`config.mk`:
```
export PLATFORM = asap7
export DESIGN_NAME = instruction_fetch
export DESIGN_NICKNAME = d
export VERILOG_FILES = /design/src/rtl/mips_core_pkg.sv /design/src/rtl/fetch_skid_buffer.sv /design/src/rtl/instruction_fetch.sv
export SDC_FILE = /design/constraint.sdc
export NUM_CORES = 1
export LEC_CHECK = 0
export BUFFER_PORTS_ARGS = -buffer_cell BUFx3_ASAP7_75t_R
export CORE_ASPECT_RATIO = 0.8
export CORE_MARGIN = 1
export CORE_UTILIZATION = 55
export CORNER = WC
export CTS_BUF_LIST = BUFx8_ASAP7_75t_R
export CTS_CLUSTER_DIAMETER = 8
export CTS_CLUSTER_SIZE = 8
export DETAILED_ROUTE_END_ITERATION = 12
export PLACE_DENSITY_LB_ADDON = 0.3
export SLEW_MARGIN = 25
export SYNTH_ARGS = -nofsm -noshare
export SYNTH_HDL_FRONTEND = slang
export SYNTH_SLANG_ARGS = --single-unit
```
`constraint.sdc`:
```
# times in ps, capacitances in fF
create_clock -name clk -period 575 [get_ports clk]
set_input_delay 57.5 -clock clk [delete_from_list [all_inputs] [get_ports clk]]
set_output_delay 57.5 -clock clk [all_outputs]
set_load 5 [all_outputs]
```
`src/rtl/mips_core_pkg.sv`:
```
// Shared MIPS core definitions: datapath width, fetch constants, opcodes and the fetch packet.
package mips_core_pkg;

    localparam int WORD_SIZE = 32;

    typedef logic [WORD_SIZE-1:0] word_t;

    localparam word_t RESET_PC = 32'h0000_0000;
    localparam word_t PC_STEP  = 32'd4;
    localparam word_t NOP_WORD = 32'h0000_0000;

    typedef enum logic [5:0] {
        OP_RTYPE = 6'h00,
        OP_J     = 6'h02,
        OP_JAL   = 6'h03,
        OP_BEQ   = 6'h04,
        OP_BNE   = 6'h05,
        OP_ADDI  = 6'h08,
        OP_LW    = 6'h23,
        OP_SW    = 6'h2B
    } opcode_e;

    typedef struct packed {
        word_t pc;
        word_t instr;
    } fetch_pkt_t;

    function automatic word_t word_align(input word_t addr);
        return {addr[WORD_SIZE-1:2], 2'b00};
    endfunction

endpackage

```
`src/rtl/fetch_skid_buffer.sv`:
```
// One-entry {pc, instr} holding register that catches the in-flight read when decode stalls.
module fetch_skid_buffer
    import mips_core_pkg::*;
(
    input  logic       clk,
    input  logic       rst_n,
    input  logic       flush_i,
    input  logic       in_valid_i,
    input  fetch_pkt_t in_pkt_i,
    input  logic       out_ready_i,
    output logic       out_valid_o,
    output fetch_pkt_t out_pkt_o,
    output logic       skid_valid_next_o
);

    logic       skid_valid_q;
    logic       skid_valid_d;
    fetch_pkt_t skid_pkt_q;
    fetch_pkt_t skid_pkt_d;

    // Refill from the request path both when the stored entry drains while a read
    // is landing and when a fresh read lands into a stalled, empty buffer.
    always_comb begin
        skid_valid_d = 1'b0;
        skid_pkt_d   = skid_pkt_q;
        if (flush_i) begin
            skid_valid_d = 1'b0;
        end else if (skid_valid_q && !out_ready_i) begin
            skid_valid_d = 1'b1;
        end else if ((skid_valid_q && out_ready_i && in_valid_i) ||
                     (!skid_valid_q && in_valid_i && !out_ready_i)) begin
            skid_valid_d = 1'b1;
            skid_pkt_d   = in_pkt_i;
        end
    end

    always_ff @(posedge clk or negedge rst_n) begin
        if (!rst_n) begin
            skid_valid_q <= 1'b0;
            skid_pkt_q   <= '{pc: RESET_PC, instr: NOP_WORD};
        end else begin
            skid_valid_q <= skid_valid_d;
            skid_pkt_q   <= skid_pkt_d;
        end
    end

    assign out_valid_o       = skid_valid_q;
    assign out_pkt_o         = skid_pkt_q;
    assign skid_valid_next_o = skid_valid_d;

endmodule

```
`src/rtl/instruction_fetch.sv`:
```
// MIPS fetch stage: owns the PC, issues synchronous-read requests and hands {pc, instr} to decode.
module instruction_fetch
    import mips_core_pkg::*;
#(
    parameter word_t RESET_PC_P = RESET_PC,
    parameter word_t PC_STEP_P  = PC_STEP
) (
    input  logic                 clk,
    input  logic                 rst_n,
    input  logic                 fetch_en,
    input  logic                 redirect_valid,
    input  logic [WORD_SIZE-1:0] redirect_pc,
    output logic [WORD_SIZE-1:0] imem_addr,
    input  logic [WORD_SIZE-1:0] imem_instruction,
    output logic                 if_valid,
    input  logic                 if_ready,
    output logic [WORD_SIZE-1:0] if_pc,
    output logic [WORD_SIZE-1:0] if_instruction
);

    word_t      pc_q;
    word_t      pc_d;
    logic       req_valid_q;
    logic       req_valid_d;
    word_t      req_pc_q;
    word_t      req_pc_d;
    logic       issue;
    logic       skid_valid;
    logic       skid_valid_next;
    fetch_pkt_t skid_pkt;

    fetch_skid_buffer u_skid (
        .clk               (clk),
        .rst_n             (rst_n),
        .flush_i           (redirect_valid),
        .in_valid_i        (req_valid_q),
        .in_pkt_i          ('{pc: req_pc_q, instr: imem_instruction}),
        .out_ready_i       (if_ready),
        .out_valid_o       (skid_valid),
        .out_pkt_o         (skid_pkt),
        .skid_valid_next_o (skid_valid_next)
    );

    // A full skid next cycle means decode is backed up; holding issue keeps at most two words in flight.
    always_comb begin
        issue       = fetch_en && !redirect_valid && !skid_valid_next;
        pc_d        = pc_q;
        req_valid_d = 1'b0;
        req_pc_d    = req_pc_q;
        if (redirect_valid) begin
            pc_d = word_align(redirect_pc);
        end else if (issue) begin
            req_valid_d = 1'b1;
            req_pc_d    = pc_q;
            pc_d        = pc_q + PC_STEP_P;
        end
    end

    always_ff @(posedge clk or negedge rst_n) begin
        if (!rst_n) begin
            pc_q        <= RESET_PC_P;
            req_valid_q <= 1'b0;
            req_pc_q    <= RESET_PC_P;
        end else begin
            pc_q        <= pc_d;
            req_valid_q <= req_valid_d;
            req_pc_q    <= req_pc_d;
        end
    end

    assign imem_addr      = pc_q;
    assign if_valid       = (skid_valid || req_valid_q) && !redirect_valid;
    assign if_pc          = skid_valid ? skid_pkt.pc    : req_pc_q;
    assign if_instruction = skid_valid ? skid_pkt.instr : imem_instruction;

endmodule

```
======== After elaboration in Yosys (flattened, before gate mapping) ========
Index checks and enable logic that the tools add are counted.
storage, ports and cells
  register bits after elaboration ......... 130
  latch bits .............................. 0
  bits in writable memories ............... 0
  ROM bits ................................ 0
  output and inout bits ................... 97
  logic and storage cells ................. 35
  memories ................................ 0
cells by class
  $add $sub $neg .......................... 1
  $mul .................................... 0
  divide/modulo/power cells ............... 0
  order comparisons ....................... 0
  equal/unequal tests ..................... 0
  shift operators ......................... 0
  muxes and demuxes ....................... 9
  bitwise gates (word level) .............. 2
  reduce and logical (&&, ||, !) cells .... 17
operator list
  operator                                                          count
  32-bit 2-to-1 mux                                                 4
  32-bit by 3-bit adder with 32-bit output (second input constant)  1
  1-bit logical AND                                                 8
  1-bit 2-to-1 mux                                                  5
  1-bit logical NOT                                                 4
  3-bit AND reduction                                               1
  1-bit logical OR                                                  2
  1-bit inverter                                                    2
  2-bit AND reduction                                               1
  2-bit nonzero test                                                1

======== Logic depth before layout (Yosys ltp) ========
Gate-level depths: netlist of run 1.
  depth after elaboration ................. 11
  mapped depth ............................ 8
  gate-level depth less buffers ........... 6

======== Cells and area by module ========
Synthesis of run 1 repeated with hierarchy kept, for this count alone.
second synthesis, totals
  cell total of the unflattened synthesis .. 845
  area, all modules ....................... 113.841 µm²
modules (own cells, without submodules)
  module             times used  cells each  area each (µm²)
  instruction_fetch  1           552         68.468
  fetch_skid_buffer  1           293         45.373

======== Least setup slack after synthesis of run 1 ========
No wires, ideal clock.
  kind .................................... register to register
  start point ............................. reg pc_q[2] (netlist: imem_addr[2])
  end point ............................... reg pc_q[17] (netlist: imem_addr[17])
  setup time .............................. 12.4 ps
  arrival time ............................ 477.8 ps
  required time ........................... 562.6 ps
  setup slack ............................. 84.8 ps
  cell stages (with the launch flop) ...... 8
  buffers on the path ..................... 2
  period minus slack after synthesis ...... 490.2 ps
  cells stage by stage .................... DFFASRHQNx1 > OR5x1 > BUFx3 > OR4x1 > BUFx6f > OR4x1 > AO32x1 > AO21x2
between the ends
  word-level cells in the longest chain between the ends .. 3
ends and longest elaborated chain
  element                                   line                     source
  from (decl)                               instruction_fetch.sv:21  word_t pc_q;
  from (signal assigned)                    instruction_fetch.sv:65  pc_q <= pc_d;
  32-bit by 3-bit adder with 32-bit output  instruction_fetch.sv:55  pc_d = pc_q + PC_STEP_P;
  32-bit 2-to-1 mux                         instruction_fetch.sv:52  end else if (issue) begin
  32-bit 2-to-1 mux                         instruction_fetch.sv:50  if (redirect_valid) begin
No other way between the ends. The select of a mux whose other input is x is not followed.
A chain may end at the register's enable or synchronous reset.

======== Worst setup path after layout of run 1 ========
  start point ............................. reg u_skid.skid_valid_q (netlist: u_skid.out_valid_o)
  end point ............................... out if_instruction[22]
between the ends
  word-level cells in the longest chain between the ends .. 1
ends and longest elaborated chain
  element                 line                     source
  from (decl)             fetch_skid_buffer.sv:16  logic skid_valid_q;
  from (signal assigned)  fetch_skid_buffer.sv:42  skid_valid_q <= skid_valid_d;
  32-bit 2-to-1 mux       instruction_fetch.sv:74  assign if_instruction = skid_valid ? skid_pkt.instr : imem_instruction;
  to (decl)               instruction_fetch.sv:18  output logic [WORD_SIZE-1:0] if_instruction
No other way between the ends.

==> results.cfg, run 1 <==
[logic_synthesis]
ys_types = 30
synth_area_per_cell_sq_um = 0.140
synthFlopType = DFFASRHQNx1
async_reset_ff_frac = 1.00
synth_simple_gate_area_frac = 0.209
yosys.area.top_type = DFFASRHQNx1
ys_warn_count = 1
yosysSeqAreaShare = 0.482
synth_top_area_frac = 0.482
synth.most_common_cell = DFFASRHQNx1
ys_ff_latch = 124
synth_commonest_cells = 124 x DFFASRHQNx1, 95 x AO21x1, 89 x OA21x2
synth.area.top_cells = DFFASRHQNx1 48%, OA21x2 9.3%, AO21x1 8.5%
synth_area_sq_um = 97.5
synth_compound_gate_area_share = 0.233
synth_fa_ha_area_frac = 0.00135
syn_inst = 697
synth-xor-area-share = 0.00493
synth_comb_area_leader = compound AO/OA/AOI/OAI gates

[pwr]
pwr_density_cell_mw_per_mm2 = 5340
vdd_drop_max_mv = 3.18
p_total_uw = 666
leakagePower_uw = 1.18

[clock_tree]
cts_buffers = 17
cts_tree = built
ctsHtreeMaxLevel = 4
cts.sinks = 124
cts.path.max_buffers = 2
clk_pin_slew_ps = 22
clk_latency_ps = 89
clockRootBuffer = BUFx8

[place]
dpl.hpwl_um = 1500
place.gp.congestion = 0.569
portBuffers = 159

[grt]
grt_max_degree = 80
grt_overflow = 0
m3_usage = 0.198
grt_pass1_vias = 6681
use_m2 = 0.268
use_m4 = 0.0440
grt_pass1_wl_um = 3320
grt_usage = 0.109
grt_busiest_layer = M2

[sta]
period_share = 0.910
slew_violations = 0
fin_setup_tns_ps = 0
period_needed_ps = 523
relSlewSlack = 0.281
max_slew.worst_pin.slew_ps = 230
max_freq_mhz = 1910
fin_skew_ps = 5.86
rsz0062_at_grt = false
setup_viol = 0
finalHoldViolCount = 0

[routing]
ant_nets = 0
drc = 0
vias = 7617
post_drt_wl_per_cell_um = 1.92
firstDrtPassIters = 4
drt_wl_total_um = 2120
drt_iter0_drc = 201
drt-vias-per-instance = 6.91

[floorplanning]
fp.dieW_um = 16.9
dieArea_sq_um = 235
rows = 43
core_area_sq_um = 172
io_pins = 166
die_y_um = 13.9
start_util = 0.566

[worst_setup_path]
critical_path_class = flop to output pin
cp-startpoint = u_skid.out_valid_o
critPathMaxFanout = 59
endpoint_kind = output pin
r2r-start = imem_addr[5]
crit_required_ps = 518
worst_ep_arrival_time_ps = 466
critPathLaunchType = flop

[outcome]
outcome = completed

[cells_and_area]
fillCellCount = 918
seq_area_sq_um = 47.0
diodes = 0
areaGrowthSynthToFinish_pct = 27.9
drive_above_1_share = 0.354
multi_input_area_sq_um = 43.7
nets = 1072

[min_path]
hp-start = redirect_pc[26]
hold_class = input port to flop

[flow_run]
cap_violations = 0
-- cell families (layout without fill, tap and decap cells) --
| logic type | Yosys count | count (layout) |
|---|---|---|
| AOI/OAI and AO/OA | 225 | 225 |
| xor gates and xnor gates | 3 | 3 |
| adders and majority gates | 1 | 1 |
| buffers and inverters | 120 | 313 |
| DFF | 124 | 124 |
| other | 2 | 128 |
| and+or+nand+nor | 222 | 222 |
-- per-stage QoR --
stage,util,instance area [sq um],setup slack [ps],hold WS (ps),cells
after detailed placement,0.680,117,66.0,93.3,1034
after global placement,0.680,117,69.9,92.8,1034
after floorplan,-,103,84.8,29.3,823
after CTS,0.717,124,61.1,0.359,1095
final,0.723,125,51.8,7.28,1102
after global routing,0.723,125,34.3,2.22,1102
-- routing by layer --
layer  vias up  share of wire  wire length [um]
M4         104           0.15               308
M2        4057           0.35               748
M6           0              0                 0
M3         637           0.46               978
M7           -              0                 0
M5           0          0.038                81
M1        2819              -                 -
-- sequential cells by signal (all words and copies together) (netlist names) --
register	flops
u_skid.out_pkt_o	62
req_valid_q	1
imem_addr	30
u_skid.out_valid_o	1
req_pc_q	30
-- final timing paths --
kind / endpoint / slack (ps) / cells past startpoint
hold / removal: imem_addr[26] / 7 / 2
min in group asynchronous: u_skid.out_pkt_o[45] / 17 / 3
hold reg to reg: req_pc_q[21] / 94 / 1
setup reg to reg: imem_addr[22] / 56 / 5
max in group asynchronous: u_skid.out_pkt_o[51] / 404 / 5
setup / recovery: if_instruction[22] / 52 / 4
-- layout make-up --
class	instances	share of cell area
tap	86	0.0201
multi-input combinational	451	0.350
timing repair buffer	210	0.148
tie	128	0.0449
inverter	71	0.0250
sequential	124	0.377
clock buffer	20	0.0281
clock inverter	12	0.00702
-- report_power, final --
part	internal, uW	switching [uW]	leakage [uW]
clock network	97.8	78.6	0.0787
logic	104	110	0.790
registers	238	36.5	0.312
-- critical path: stages, from the launching register on --
cell         delay [ps]
DFFASRHQNx1         101
BUFx4               119
NOR2x1               54
AO21x1               43
BUFx3                38
-- placed cells by master (no fill, tap or decap), types with 4 or more instances in the layout --
cell type / count
BUFx3: 162
DFFASRHQNx1: 124
TIEHIx1: 124
AO21x1: 95
OA21x2: 89
NAND2x1: 82
NOR2x1: 73
INVx1: 72
BUFx2: 41
BUFx8: 20
OR4x1: 16
AND2x2: 14
AOI21x1: 11
AO221x1: 11
AO32x1: 10
OR2x2: 9
OR3x1: 8
OR5x1: 7
INVx2: 5
NOR3x1: 5
AND3x1: 4
TIELOx1: 4
-- what timing repair did --
item	4_1_cts	5_1_grt
setup buffers	0	0
hold buffers	29	5
hold endpoints to repair	29	17
resized for setup	0	0
(Power assumes the default switching activity.)
==> inputs of run 2 (changes only) <==
--- a/config.mk
+++ b/config.mk
@@ -5,7 +5,7 @@
 export SDC_FILE = /design/constraint.sdc
 export NUM_CORES = 1
 export LEC_CHECK = 0
-export BUFFER_PORTS_ARGS = -buffer_cell BUFx3_ASAP7_75t_R
+export BUFFER_PORTS_ARGS = -buffer_cell BUFx2_ASAP7_75t_R
 export CORE_ASPECT_RATIO = 0.8
 export CORE_MARGIN = 1
 export CORE_UTILIZATION = 55
==> constraint.sdc (replaced) <==
# times in ps, capacitances in fF
create_clock -name clk -period 575 [get_ports clk]
set_input_delay 57.5 -clock clk [delete_from_list [all_inputs] [get_ports clk]]
set_output_delay 57.5 -clock clk [all_outputs]
set_load 10 [all_outputs]
==> run 2 against run 1 <==
First-iteration DRC count rose by 12%. Clock power rose by 3%. Flip-flop and latch count did not move. Non-clock buffer count rose by 1. Sequential power barely moved.
==> results.cfg, run 2 (synthesis results as in run 1) <==
[pwr]
pwr_density_cell_mw_per_mm2 = 5700
p_total_uw = 704
leakagePower_uw = 1.12
vdd_drop_max_mv = 3.38

[cells_and_area]
layout_commonest_cell = BUFx2
diodes = 0
areaGrowthSynthToFinish_pct = 26.6
drive_above_1_share = 0.357
stdcell_count = 1103
final_cell_mix = 200 x BUFx2, 124 x DFFASRHQNx1, 124 x TIEHIx1, 95 x AO21x1, 89 x OA21x2
fillCellCount = 900
nets = 1073
largest_reg_flops = 62

[floorplanning]
dieArea_sq_um = 235
io_pins = 166
rows = 43
start_util = 0.566
die_y_um = 13.9
core_area_sq_um = 172
fp.dieW_um = 16.9

[sta]
relSlewSlack = 0.283
fin_skew_ps = 6.31
max_slew.worst_pin.slew_ps = 230
period_share = 0.948
fin_setup_tns_ps = 0
rsz0062_at_grt = false
max_freq_mhz = 1830
setup_viol = 0
finalHoldViolCount = 0
slew_violations = 0
period_needed_ps = 545

[routing]
firstDrtPassIters = 4
post_drt_wl_per_cell_um = 1.89
drt_iter0_drc = 225
wl_m3_um = 945
vias = 7574
m2_length_um = 753
drc = 0
wl_m4_um = 284
ant_nets = 0
drt-vias-per-instance = 6.87
drt_wl_total_um = 2080

[min_path]
hold_class = input port to asynchronous set/reset pin

[clock_tree]
ctsHtreeMaxLevel = 4
clk_latency_ps = 91
cts_buffers = 17
cts.sinks = 124
clk_pin_slew_ps = 24
clockRootBuffer = BUFx8
post_cts_resized = 0
cts_setup_buffers = 0
cts_tree = built
hold_buffers = 29
cts.path.max_buffers = 2

[grt]
grt_pass1_wl_um = 3300
grt_max_degree = 83
grt_pass1_vias = 6837
grt_overflow = 0
grt_usage = 0.108

[outcome]
outcome = completed

[worst_setup_path]
endpoint_kind = output pin
critPathLaunchType = flop
worst_ep_arrival_time_ps = 488
r2r-start = req_valid_q
critical_path_class = flop to output pin
r2r_cells = 6
critPathMaxFanout = 35
worst-r2r-setup-slack_ps = 63
r2r_end = imem_addr[20]
crit_required_ps = 518

[place]
dpl.hpwl_um = 1460
place_inst = 1033
portBuffers = 159
place.gp.congestion = 0.561

[flow_run]
cap_violations = 0
## run 2: power by group
| part | internal (uW) | leakage [uW] | switching [uW] |
|---|---|---|---|
| logic | 95.6 | 0.729 | 151 |
| clock network | 94.0 | 0.0823 | 88.5 |
| registers | 238 | 0.312 | 36.0 |
## run 2: layer usage
metal  global-route usage  part of all wire
M3                  0.194              0.45
M7                      0                 0
M5                 0.0372             0.046
M4                 0.0408              0.14
M2                  0.266              0.36
M6                      0                 0
## run 2: through the flow
stage                     utilization  instance area, sq um  hold WS [ps]  setup slack (ps)
final                           0.716                   123          5.72              29.9
after global routing            0.716                   123          1.71              14.4
after global placement          0.666                   115          93.2              79.1
after detailed placement        0.666                   115          95.2              74.1
after CTS                       0.707                   122         0.189              11.2
after floorplan                     -                   103          29.3              84.2
## run 2: how the worst max path moves through the flow
stage                        from                 end  slack (ps)  cells past startpoint
3_3_place_gp          req_valid_q       imem_addr[20]          79                      6
4_1_cts        u_skid.out_valid_o  if_instruction[24]          11                      5
6_report       u_skid.out_valid_o   if_instruction[4]          30                      6
3_5_place_dp          req_valid_q       imem_addr[20]          74                      6
5_1_grt        u_skid.out_valid_o  if_instruction[15]          14                      6
2_1_floorplan        imem_addr[2]       imem_addr[17]          84                      7
## run 2: final cells by class
type | instances | area, sq um | area share
Tie cell | 128 | 5.60 | 0.0453
Timing Repair Buffer | 211 | 16.7 | 0.135
Sequential cell | 124 | 47.0 | 0.381
Clock buffer | 18 | 3.15 | 0.0255
Clock inverter | 14 | 1.78 | 0.0144
Multi-Input combinational cell | 451 | 43.7 | 0.354
Tap cell | 86 | 2.51 | 0.0203
Inverter | 71 | 3.12 | 0.0253
## run 2: critical path, cell delays in order (launching register included)
cell	delay, ps
DFFASRHQNx1	110
BUFx5	67
BUFx16f	45
BUFx16f	44
NOR2x1	24
AO21x1	26
BUFx2	58
==> inputs of run 3 (changes only) <==
--- a/config.mk
+++ b/config.mk
@@ -8,12 +8,13 @@
 export BUFFER_PORTS_ARGS = -buffer_cell BUFx2_ASAP7_75t_R
 export CORE_ASPECT_RATIO = 0.8
 export CORE_MARGIN = 1
-export CORE_UTILIZATION = 55
+export CORE_UTILIZATION = 45
 export CORNER = WC
 export CTS_BUF_LIST = BUFx8_ASAP7_75t_R
 export CTS_CLUSTER_DIAMETER = 8
 export CTS_CLUSTER_SIZE = 8
 export DETAILED_ROUTE_END_ITERATION = 12
+export HOLD_SLACK_MARGIN = 12.0
 export PLACE_DENSITY_LB_ADDON = 0.3
 export SLEW_MARGIN = 25
 export SYNTH_ARGS = -nofsm -noshare
==> run 3 against run 2 <==
Critical path type unchanged. Setup slack got worse by 14 ps. Cell area increased by 0.43%. Register-to-register slack worse by 6 ps. Worst hold slack improved by 15 ps. First-iteration DRC count decreased by 3.1%. Die area increased by 19%. Utilization decreased by 13 points. Non-clock buffer count is 13 higher. Sequential share of layout area is 0.16 points lower. Sequential power about the same. Flip-flop and latch count is the same. Critical path depth did not move.
==> results.cfg, run 3 (synthesis results as in run 1) <==
[worst_setup_path]
r2r-start = imem_addr[5]
r2r_end = imem_addr[22]
worst_ep_arrival_time_ps = 502
endpoint_kind = output pin
critical_path_class = flop to output pin
cp-startpoint = u_skid.out_valid_o
r2r_cells = 5
critPathLaunchType = flop
critPathMaxFanout = 43
worst-r2r-setup-slack_ps = 57
crit_required_ps = 518

[flow_run]
cap_violations = 0

[routing]
vias = 7539
wl_m3_um = 941
ant_nets = 0
drc = 0
wl_m4_um = 250
post_drt_wl_per_cell_um = 1.90
m2_length_um = 867
drt-vias-per-instance = 6.71
drt_iter0_drc = 218
maxUsedRoutingLayer = M5
firstDrtPassIters = 3
drt_wl_total_um = 2140

[sta]
slew_violations = 0
max_freq_mhz = 1790
fin_setup_tns_ps = 0
finalHoldViolCount = 0
period_needed_ps = 559
relSlewSlack = 0.395
setup_viol = 0
period_share = 0.973
fin_skew_ps = 6.18
max_slew.worst_pin.slew_ps = 194
rsz0062_at_grt = false

[cells_and_area]
largest_reg_flops = 62
drive_above_1_share = 0.361
final_cell_mix = 211 x BUFx2, 124 x DFFASRHQNx1, 124 x TIEHIx1, 95 x AO21x1, 89 x OA21x2
layout_commonest_cell = BUFx2
nets = 1086
stdcell_count = 1123
areaGrowthSynthToFinish_pct = 27.2
diodes = 0

[floorplanning]
core_area_sq_um = 213
io_pins = 166
fp.dieW_um = 18.5
dieArea_sq_um = 280
rows = 48
start_util = 0.458
die_y_um = 15.2

[clock_tree]
clk_pin_slew_ps = 20
cts.sinks = 124
cts_tree = built
clk_latency_ps = 89
cts.path.max_buffers = 2
clockRootBuffer = BUFx8
ctsHtreeMaxLevel = 4
cts_buffers = 17

[pwr]
pwr_density_cell_mw_per_mm2 = 5510
leakagePower_uw = 1.14
switchingPower_uw = 260
sw_frac_of_total = 0.381
combPwrFrac = 0.364
vdd_drop_max_mv = 2.54
pwr-share-seq = 0.402
clkPwrFrac = 0.235
p_int_uw = 422

[grt]
grt_max_degree = 93
grt_pass1_vias = 6857
grt_pass1_wl_um = 3360
grt_overflow = 0
grt_usage = 0.0926

[place]
place_inst = 1041
dpl.hpwl_um = 1500
place.gp.congestion = 0.553
portBuffers = 159

[min_path]
hp-start = redirect_pc[12]
holdPathStages = 2
min_to = imem_addr[12]
hold_class = input port to flop

[outcome]
outcome = completed
-- run 3: cell count changes in the layout (fill, tap and decap cells not counted), sizes merged --
cell     change
CKINVDC      -2
INV          -1
BUF         +13
-- run 3: layout make-up --
cell class,count,area (sq um)
tie cells,128,5.60
well taps,96,2.80
repair buffers,224,18.0
clock inverters,11,0.685
multi-input cells,451,43.7
inverters,71,3.12
flip-flops and latches,124,47.0
fillers,1185,88.8
clock buffers,18,3.15
-- run 3: worst max-delay path by stage --
stage | end | slack, ps | depth (start not counted)
floorplan | imem_addr[17] | 84 | 7
global placement | imem_addr[22] | 66 | 5
detailed placement | imem_addr[22] | 62 | 5
CTS | if_instruction[24] | 32 | 5
global route | if_pc[9] | 4 | 6
finish | if_pc[9] | 16 | 6
-- run 3: per-layer routing --
metal,vias up,track usage
M7,-,0
M5,0,0.0257
M6,0,0
M1,2844,-
M3,462,0.166
M4,92,0.0367
M2,4141,0.230
-- run 3: metrics by stage --
step	worst slack, ps	utilization	area, sq um	total power [uW]	hold WS [ps]
global route	4.14	0.583	124	704	14.2
detailed placement	62.4	0.541	115	519	95.7
finish	15.5	0.583	124	683	20.3
floorplan	84.2	-	103	473	29.3
global placement	65.7	0.541	115	517	93.6
CTS	32.5	0.573	122	683	12.9
-- run 3: power groups by stage --
stage / Clock [uW] / Combinational (uW) / Sequential, uW
2_1_floorplan: 0 / 199 / 273
3_3_place_gp: 0 / 240 / 277
3_5_place_dp: 0 / 241 / 278
4_1_cts: 162 / 246 / 275
5_1_grt: 169 / 258 / 277
6_report: 160 / 248 / 274
-- run 3: critical path: stages (launching register included) --
cell,delay [ps]
DFFASRHQNx1,109
BUFx6f,48
BUFx16f,43
BUFx16f,48
NAND2x1,36
OA21x2,37
BUFx2,58
-- run 3: what timing repair did --
item	in CTS	in global routing
resized for setup	0	0
endpoints found under the setup margin	0	1
hold buffers	43	3
setup buffers	0	1
hold endpoints to repair	55	15
